[src/rtl/mem_d1_stream_reader.sv]
// rtl/mem_d1_stream_reader.sv - streams words 0..n-1 of a std_mem_d1 out over a valid/ready port
// A one-word output register with skid-free refill keeps throughput at one word per cycle.
module mem_d1_stream_reader #(
  parameter int WIDTH    = 32,
  parameter int SIZE     = 16,
  parameter int IDX_SIZE = 4
) (
  input  logic                clk,
  input  logic                reset,
  input  logic                go,
  input  logic [IDX_SIZE:0]   count,
  output logic [IDX_SIZE-1:0] addr0,
  input  logic [WIDTH-1:0]    read_data,
  output logic                out_valid,
  output logic [WIDTH-1:0]    out_data,
  input  logic                out_ready,
  output logic                done
);

  localparam logic [1:0] ST_IDLE = 2'd0;
  localparam logic [1:0] ST_RUN  = 2'd1;
  localparam logic [1:0] ST_FIN  = 2'd2;

  localparam logic [IDX_SIZE:0] SIZE_W = (IDX_SIZE+1)'(SIZE);
  localparam logic [IDX_SIZE:0] ONE    = (IDX_SIZE+1)'(1);

  logic [1:0]        state_q, state_d;
  logic [IDX_SIZE:0] n_q, n_d;
  logic [IDX_SIZE:0] issued_q, issued_d;
  logic [IDX_SIZE:0] accepted_q, accepted_d;
  logic              out_valid_q, out_valid_d;
  logic [WIDTH-1:0]  out_data_q, out_data_d;

  logic [IDX_SIZE:0] count_clamped;
  logic              load;
  logic              xfer;

  always_comb begin
    count_clamped = (count > SIZE_W) ? SIZE_W : count;
    // Refill the output register whenever it is empty or being drained this cycle.
    load = (state_q == ST_RUN) && (issued_q < n_q) && (!out_valid_q || out_ready);
    xfer = (state_q == ST_RUN) && out_valid_q && out_ready;

    state_d     = state_q;
    n_d         = n_q;
    issued_d    = issued_q;
    accepted_d  = accepted_q;
    out_valid_d = out_valid_q;
    out_data_d  = out_data_q;

    case (state_q)
      ST_IDLE: begin
        if (go) begin
          n_d        = count_clamped;
          issued_d   = '0;
          accepted_d = '0;
          state_d    = (count_clamped != '0) ? ST_RUN : ST_FIN;
        end
      end
      ST_RUN: begin
        if (load) begin
          out_data_d = read_data;
          issued_d   = issued_q + ONE;
        end
        if (load) begin
          out_valid_d = 1'b1;
        end else if (xfer) begin
          out_valid_d = 1'b0;
        end
        if (xfer) begin
          accepted_d = accepted_q + ONE;
          if (accepted_q + ONE == n_q) begin
            state_d = ST_FIN;
          end
        end
      end
      ST_FIN: begin
        state_d = ST_IDLE;
      end
      default: begin
        state_d = ST_IDLE;
      end
    endcase
  end

  always_ff @(posedge clk) begin
    if (reset) begin
      state_q     <= ST_IDLE;
      n_q         <= '0;
      issued_q    <= '0;
      accepted_q  <= '0;
      out_valid_q <= 1'b0;
      out_data_q  <= '0;
    end else begin
      state_q     <= state_d;
      n_q         <= n_d;
      issued_q    <= issued_d;
      accepted_q  <= accepted_d;
      out_valid_q <= out_valid_d;
      out_data_q  <= out_data_d;
    end
  end

  assign addr0     = (state_q == ST_RUN) ? issued_q[IDX_SIZE-1:0] : '0;
  assign out_valid = out_valid_q;
  assign out_data  = out_data_q;
  assign done      = (state_q == ST_FIN);

endmodule

[config.mk]
export PLATFORM = ihp-sg13g2
export DESIGN_NAME = mem_d1_stream_reader
export DESIGN_NICKNAME = d
export VERILOG_FILES = /design/src/rtl/mem_d1_stream_reader.sv
export SDC_FILE = /design/constraint.sdc
export NUM_CORES = 1
export LEC_CHECK = 0
export ABC_AREA = 1
export BUFFER_PORTS_ARGS = -buffer_cell sg13g2_buf_2
export CAP_MARGIN = 15
export CORE_ASPECT_RATIO = 1.5
export CORE_MARGIN = 25
export CORE_UTILIZATION = 57
export CTS_CLUSTER_DIAMETER = 50
export DETAILED_ROUTE_END_ITERATION = 7
export PLACE_DENSITY = 0.87
export REMOVE_ABC_BUFFERS = 1
export SLEW_MARGIN = 20
export SYNTH_ARGS = -nofsm -noshare
export SYNTH_HDL_FRONTEND = slang
export SYNTH_SLANG_ARGS = --single-unit
[constraint.sdc]
create_clock -name clk -period 2.4 [get_ports clk]
set_input_delay 0.12 -clock clk [delete_from_list [all_inputs] [get_ports clk]]
set_output_delay 0.12 -clock clk [all_outputs]
set_load 0.005 [all_outputs]
---- Word-level counts from Yosys, hierarchy flattened ----
Cells that the tools add are included.
Widths: inputs -> output; s select.
word-level totals
  register bits ........................... 50
  input bits .............................. 41
  logic and storage cells ................. 47
cells by class
  $add $sub $neg .......................... 2
  magnitude comparators ................... 2
  equality and inequality tests ........... 7
  mux-type cells .......................... 14
  reduce and logical (&&, ||, !) cells .... 16
operators with widths
  operator             number
  $mux 5               4
  $pmux 5 s2           2
  $add 5x1->5 const B  2
  $reduce_and 3->1     3
  $mux 2               4
  $ne 2x2->1 const B   3
  $reduce_and 2->1     3
  $eq 5x5->1           1
  $gt 5x5->1 const B   1
  $lt 5x5->1           1
  $reduce_bool 5->1    1
  $logic_and 1x1->1    4
  $mux 4               1
  $pmux 2 s2           1
  $reduce_bool 2->1    2
  $eq 2x1->1 const B   1
  $eq 2x2->1 const B   1
  $logic_not 2->1      1
  $mux 1               2
  $ne 2x1->1 const B   1
  $logic_not 1->1      1
  $logic_or 1x1->1     1

---- Longest topological paths before layout ----
Gate-level depths: netlist (run 1).
  depth in word-level cells ............... 6
  depth in mapped cells ................... 12
  gate-level depth less buffers ........... 11

---- Worst setup path before layout (run 1) ----
OpenSTA, ideal clock, no wires.
  path kind ............................... register to register
  start point ............................. register accepted_q[0]
  end point ............................... register state_q[0]
  arrival time ............................ 867 ps
  slack ................................... 1416 ps
  cell stages (with the launch flop) ...... 10
  buffers on the path ..................... 0
  period minus slack after synthesis ...... 984 ps
  path through ............................ dfrbpq_1 nand3_1 nor2_2 nand2_2 and2_1 nor2_2 a21oi_2 nand2_2 nor2b_2 nor2b_2
on the way
  longest elaborated chain between the ends .. 4
RTL lines
  element                     line  text
  start: declaration          30    logic [IDX_SIZE:0] accepted_q, accepted_d;
  start signal: assignment    98    accepted_q <= accepted_d;
  $add 5x1->5                 72    if (accepted_q + ONE == n_q) begin
  $eq 5x5->1                  72
  $ne 2x1->1 (no line)        -
  $reduce_and 3->1 (no line)  -
  end signal: assignment      95    state_q <= state_d;
  end: declaration            27    logic [1:0] state_q, state_d;
Every way passes these cells.
A chain may end at the register's enable or synchronous reset.

---- Final worst setup path (run 1) ----
  start point ............................. register issued_q[0]
  end point ............................... register out_data_q[12], in the netlist out_data[12]
on the way
  longest elaborated chain between the ends .. 4
RTL lines
  element                          line  text
  start: declaration               29    logic [IDX_SIZE:0] issued_q, issued_d;
  start signal: assignment         97    issued_q <= issued_d;
  $lt 5x5->1                       41    load = (state_q == ST_RUN) && (issued_q < n_q) && (!out_valid_q || out_ready);
  $logic_and 1x1->1 (2 in series)  41
  $reduce_and 2->1 (no line)       -
  end signal: assignment           100   out_data_q <= out_data_d;
  end: declaration                 32    logic [WIDTH-1:0] out_data_q, out_data_d;
Every way passes these cells.

==> metrics, run 1 <==
status=completed; Worst EP required=approximately 2.5 ns; fin nets=482; HPWL Detailed=roughly 8300 um; Post-CTS Setup Bufs=0; clk_skew=0.003285 ns; Synth Register Bits=50; final worst path period share=60.74%; fmax=686.0 MHz; via count=~2300; Initial Util=60.10%; CP max-delay cell=dfrbpq_1; Seq/Total Area, Yosys=52.78%; crit-path cells=inv_2 > nand2_1 > o21ai_1 > nand2_1 > nand2_1 > nand2_2 > nand2_2 > nand2_2 > buf_1 > buf_1 > buf_1 > o21ai_1 > a21oi_1; die height=~160 um; Tmin final=1.458 ns; peak per-stage delay on the critical path=0.24 ns; max_slew headroom=90.89%; total CTS buffers=9; buffer levels on the longest clock path=2; # Taps=0; CP delay by family, top=buffers and inverters; share of post-route cells with drive strength above 1=23.37%; Final Hold Viols=0; leading area contributor after synthesis=dfrbpq_1; Worst Setup Start Kind=flip-flop; # rows=28; worst hold path class=in -> reg; vias per cell=5.144; Synth cell types=26; later-pin clock latency in the skew report=0.22 ns; First-pass DRT Iterations=4; Layout fillers=363; largest net degree at the start of global routing=9; initial antenna violation count=0; PwrDens=313.8 nW/um2; Total GRT Usage=6.761%; synth top area cells=dfrbpq_1 53%, a21oi_1 9.0%, o21ai_1 7.4%; final setup vio count=0; Buffers & Inverters on Critical Path=4; Congestion Overflow GR=0; area grow syn2layout=23.34%; Syn Inst Count=299; Routed Antenna Nets=0; Crit Path Category=reg -> reg; Tot Pwr=around 0.0018 W; Ports=79; Leak=between 150 and 200 nW; Hold-fix buffers, CTS=0; RSZ-0062 raised after global routing=false; synth cell count leaders=50 x dfrbpq_1, 48 x inv_1, 46 x a21oi_1; post-DR wirelength/cell=~22 um; worst slew pin tran=0.2285 ns; max_cap viols=0; synth warn=1; post-cts sizing count=0; VDD IR max=around 3.9 mV; max-fanout violation count=0; TritonCTS clock tree=done; share of the synthesized area in the top cell type=between 50 and 60%; Die W=about 120 um; core area=a little under 8000 um2; drt drc=0; Setup Total Neg Slack=0 ns; CTS clk-pin slew, worst paths=roughly 0.05 ns; Arr. time, crit path=1.55 ns; Post-Syn Area=about 4600 um2; CP Capture Type=flip-flop; syn_area_per_cell=about 16 um2; most frequent cell after synthesis=dfrbpq_1; vias in the first global route=between 2000 and 2500; global-route wire length before repair=~15000 um; CP Max Fanout=8; ANT cells=0; Num Clock Sinks=50; H-tree lvl count=3; Primary FF master, synth=dfrbpq_1; Root Driver=buf_4; fin. max-slew vios=0; input/output buffers=a little under 80; routability cong.=0.5161; full die area=19850 um2; final wirelength=9707 um; initial DRC count=124
## sequential cells by signal, indices dropped and copies added, names as in the netlist
name,count
accepted_q,5
state_q,2
issued_q,5
out_valid,1
n_q,5
out_data,32
## per-stage QoR
step | setup slack, ns | utilization [%] | area (um2) | std cells | hold slack (ns)
6_report | 0.9423 | 74.13 | 5724 | 445 | 0.05766
5_1_grt | 0.7773 | 74.13 | 5724 | 445 | 0.03316
4_1_cts | 0.9490 | 74.13 | 5724 | 445 | 0.04582
3_5_place_dp | 0.9652 | 72.02 | 5561 | 430 | 0.2787
3_3_place_gp | 1.059 | 72.02 | 5561 | 430 | 0.2744
2_1_floorplan | 0.9431 | - | 4716 | 333 | 0.1727
## logic make-up (layout without fill, tap and decap cells)
logic type,Yosys count,count (layout),share of synthesized area [%]
xor+xnor,2,2,0.6255
buf+inv,67,164,12.39
simple gates,88,88,15.91
other cells,1,50,0.1564
flops,50,50,52.78
compound gates,91,91,18.14
## cell usage in the layout (no fill, tap or decap)
cell type	n
inv_1	54
nor2_2	3
a21oi_1	46
xnor2_1	2
nor3_1	6
nand2b_1	3
buf_1	19
and2_1	1
a21oi_2	1
nor4_1	1
a22oi_1	6
nand3_1	13
nor2b_2	2
buf_2	78
nor2_1	22
inv_2	3
buf_4	9
dfrbpq_1	50
nand4_1	1
o21ai_1	38
nand2_2	7
nor2b_1	2
inv_4	1
nand2_1	27
tiehi	50
## where the power goes
part / total (W) / switching, W / internal (W)
Combinational: 0.000226 / 0.000131 / 0.0000952
Clock: 0.000322 / 0.000176 / 0.000146
Sequential: 0.00125 / 0.0000307 / 0.00122
Total: 0.00180 / 0.000338 / 0.00146
## path summary, 6_finish.rpt
kind,start,to,slack [ns],cells past startpoint
min reg2reg,out_data[2]$_SDFFE_PP0P_,out_data[2]$_SDFFE_PP0P_,0.29,2
max,issued_q[0]$_SDFFE_PP0P_,out_data[12]$_SDFFE_PP0P_,0.94,13
min,reset,n_q[0]$_SDFFE_PP0P_,0.06,2
max reg2reg,issued_q[0]$_SDFFE_PP0P_,out_data[12]$_SDFFE_PP0P_,0.94,13
## worst reg2reg max path: stages (launching register included)
cell and delay [ns]:
dfrbpq_1 0.24, inv_2 0.05, nand2_1 0.04, o21ai_1 0.05, nand2_1 0.04, nand2_1 0.06, nand2_2 0.04, nand2_2 0.05
nand2_2 0.09, buf_1 0.14, buf_1 0.18, buf_1 0.19, o21ai_1 0.09, a21oi_1 0.09
## routing by layer
layer,vias to the layer above,wire length (um),GRT usage (%)
Metal5,-,0,0
Metal1,1249,-,-
Metal3,67,3592,8.580
Metal2,973,5801,19.75
Metal4,0,314,0.04604
## layout make-up
class	instances	area (um2)	share of cell area (%)
multi-input combinational	181	1609	28.11
inverter	52	293.9	5.135
sequential	50	2449	42.79
timing repair buffer	97	845.5	14.77
clock inverter	6	32.66	0.5705
clock buffer	9	130.6	2.282
tie	50	362.9	6.339
No activity file was read; power rests on OpenSTA's default activity.
==> inputs of run 2 (changes only) <==
--- a/config.mk
+++ b/config.mk
@@ -5,15 +5,15 @@
 export SDC_FILE = /design/constraint.sdc
 export NUM_CORES = 1
 export LEC_CHECK = 0
-export ABC_AREA = 1
+export ABC_AREA = 0
 export BUFFER_PORTS_ARGS = -buffer_cell sg13g2_buf_2
 export CAP_MARGIN = 15
 export CORE_ASPECT_RATIO = 1.5
 export CORE_MARGIN = 25
-export CORE_UTILIZATION = 57
+export CORE_UTILIZATION = 53
 export CTS_CLUSTER_DIAMETER = 50
 export DETAILED_ROUTE_END_ITERATION = 7
-export PLACE_DENSITY = 0.87
+export PLACE_DENSITY = 0.82
 export REMOVE_ABC_BUFFERS = 1
 export SLEW_MARGIN = 20
 export SYNTH_ARGS = -nofsm -noshare
==> constraint.sdc (replaced) <==
create_clock -name clk -period 1.5 [get_ports clk]
set_input_delay 0.075 -clock clk [delete_from_list [all_inputs] [get_ports clk]]
set_output_delay 0.075 -clock clk [all_outputs]
set_load 0.005 [all_outputs]
==> run 2 against run 1 <==
Against the previous run: sequential power rose by 53%; via count is 8.0% higher; synthesized area shrank 1.1%; die area rose by 4.0%; worst hold slack worse by 0.044 ns; global-route usage grew 0.36 points; sequential share of layout area down 3.0 points; critical path depth shrank 5; worst setup slack worse by 0.85 ns; largest power group unchanged.
==> metrics, run 2 <==
vias in the first global route=2472 (+13%); area grow syn2layout=34.16%; post-synthesis simple-gate area fraction=26.18% (+10 points); Tot Pwr=0.002766 W (+54%); Syn Inst Count=289 (-3.3%); routability cong.=0.5422 (+5.1%); Crit Path Category=reg -> reg; Synth Register Bits=50 (unchanged); Post-Syn Area=4589 um2 (-1.1%); most frequent cell after synthesis=nand2_1; leading area contributor after synthesis=dfrbpq_1; final worst path period share=93.58% (+33 points); Primary FF master, synth=dfrbpq_1; share of post-route cells with drive strength above 1=21.21% (-2.2 points); max_cap viols=0 (unchanged); Hold Slack=0.01344 ns (-0.04422 ns); CP delay by family, top=simple AND/OR/NAND/NOR gates; # Taps=0 (unchanged); worst hold path class=in -> reg; synth warn=1 (unchanged); CP Max Fanout=8 (unchanged); CP max-delay cell=dfrbpq_1; Arr. time, crit path=1.51 ns (-0.04 ns); peak per-stage delay on the critical path=0.24 ns (about the same); XOR/XNOR Fraction of Synth Area=1.265% (+0.64 points); synth top area cells=dfrbpq_1 53%, nand2_1 12%, a21oi_1 9.5%; TritonCTS clock tree=done; Num Clock Sinks=50 (unchanged); worst slew pin tran=0.2692 ns (+0.04071 ns); Setup Total Neg Slack=0 ns (unchanged); ANT cells=0 (unchanged); Synth cell types=31 (+19%); final setup vio count=0 (unchanged); final wirelength=10770 um (+11%); mux cell area share after synthesis=0.8304% (+0.83 points); die height=164.0 um (+2.1%); initial DRC count=143 (+15%); initial antenna violation count=0 (unchanged); Final Hold Viols=0 (unchanged); fin nets=499 (+3.5%); buffer levels on the longest clock path=2 (unchanged); Root Driver=buf_4; via count=2471 (+8.0%); Buffers & Inverters on Critical Path=2 (-2); fmax=712.4 MHz (+3.9%); max_slew headroom=89.26% (-1.6 points); largest family of logic cells by synthesized area=simple AND/OR/NAND/NOR gates; CP Capture Type=flip-flop; # rows=29 (+3.6%); final setup margin=0.09637 ns (-0.8459 ns); crit-path cells=nand2b_1 > a221oi_1 > nor3_1 > nor4_2 > buf_8 > buf_1 > nand2_1 > a21oi_1; drt drc=0 (unchanged); Worst Setup Start Kind=flip-flop; Die W=126.0 um (+1.9%); FF+latch area=2451 um2 (about the same); Total GRT Usage=7.116% (+0.36 points); most common cell after layout, fill and taps aside=buf_2; later-pin clock latency in the skew report=0.23 ns (about the same); full die area=20650 um2 (+4.0%); core area=8261 um2 (+7.0%); share of the synthesized area in the top cell type=53.38% (+0.60 points); First-pass DRT Iterations=4 (unchanged); reg2reg setup slack=0.1 ns (-0.85 ns); status=completed; PwrDens=449.2 nW/um2 (+43%); Initial Util=55.55% (-4.6 points); Congestion Overflow GR=0 (unchanged); global-route wire length before repair=16190 um (+9.3%); Seq/Total Area, Yosys=53.38% (+0.60 points); Layout fillers=392 (+8.0%); Ports=79 (unchanged); cell area after layout=6156 um2 (+7.5%); complex-gate fraction of the synthesized area=13.33% (-4.8 points); H-tree lvl count=3 (unchanged); total CTS buffers=9 (unchanged); Worst EP required=1.61 ns (-0.89 ns); Routed Antenna Nets=0 (unchanged); vias per cell=5.348 (+4.0%); Leak=161.3 nW (+3.9%); Tmin final=1.404 ns (-0.05410 ns); commonest cells after routing, fill and taps aside=82 x buf_2, 77 x nand2_1, 50 x tiehi; clk_skew=0.004506 ns (+0.001221 ns); HPWL Detailed=8460 um (+2.4%); setup slack at placement=0.1124 ns (-0.8528 ns); dpl cell area=5732 um2 (+3.1%); synth cell count leaders=77 x nand2_1, 50 x dfrbpq_1, 48 x a21oi_1; input/output buffers=78 (unchanged); post-DR wirelength/cell=23.31 um (+6.9%); fin. max-slew vios=0 (unchanged); CTS clk-pin slew, worst paths=0.05 ns (about the same); max-fanout violation count=0 (unchanged); Multi-input gate area=1909 um2 (+19%); largest net degree at the start of global routing=9 (unchanged); VDD IR max=5.934 mV (+51%); syn_area_per_cell=15.88 um2 (+2.3%); Largest register FFs=32 (unchanged)
==> run 2: cell count changes after synthesis, sizes merged, moves of 5 or more <==
cell | before | now
o21ai | 38 | 10
nand2 | 34 | 77
a221oi | 0 | 5
a22oi | 6 | 0
nand3b | 0 | 6
inv | 52 | 9
nand3 | 13 | 6
nor2 | 25 | 15
==> run 2: cells by family after synthesis <==
group | after synthesis
buffers and inverters | 26
DFF | 50
xor gates and xnor gates | 4
AOI/OAI and AO/OA | 64
muxes | 2
and+or+nand+nor | 142
other | 1
==> run 2: worst min-delay path, stage by stage <==
cell     delay (ns)
buf_2          0.06
nand2_1        0.03
a21oi_1        0.05
==> run 2: worst paths after layout <==
kind                                   from                         to  cells after the start
hold / removal                read_data[23]  out_data[23]$_SDFFE_PP0P_                      3
hold reg to reg   out_data[14]$_SDFFE_PP0P_  out_data[14]$_SDFFE_PP0P_                      2
setup / recovery        n_q[0]$_SDFFE_PP0P_  out_data[12]$_SDFFE_PP0P_                      8
setup reg to reg        n_q[0]$_SDFFE_PP0P_  out_data[12]$_SDFFE_PP0P_                      8
==> run 2: final cells by class <==
cell class                      count  area share (%)
Clock buffer                        9           2.122
Clock inverter                      6          0.5305
Inverter                            9          0.7958
Multi-Input combinational cell    212           31.01
Sequential cell                    50           39.82
Tie cell                           50           5.894
Timing Repair Buffer              126           19.83
==> run 2: metrics by stage <==
step / instances / util (%)
after global routing: 462 / 74.52
after CTS: 454 / 73.34
after global placement: 429 / 69.38
final: 462 / 74.52
after floorplan: 321 / -
after detailed placement: 429 / 69.38
==> run 2: repair_timing <==
item | 4_1_cts | 5_1_grt
endpoints found under the hold margin | 9 | 4
hold buffers | 10 | 4
gates resized for setup | 0 | 2
setup buffers | 0 | 4
setup endpoints to repair | 0 | 27
==> run 2: power by group <==
group          switching (W)  internal [W]  total [W]
clock               0.000296      0.000233   0.000529
sequential         0.0000291       0.00188    0.00191
combinational       0.000175      0.000154   0.000329
==> run 2: layer usage <==
layer   wire, um  vias to the layer above  global-route usage [%]  part of all wire [%]
Metal5        16                        -                       0                  0.15
Metal2      5881                     1089                   18.77                    55
Metal4       373                        4                  0.1367                   3.5
Metal3      4499                       69                   10.57                    42
Metal1         -                     1309                       -                     -
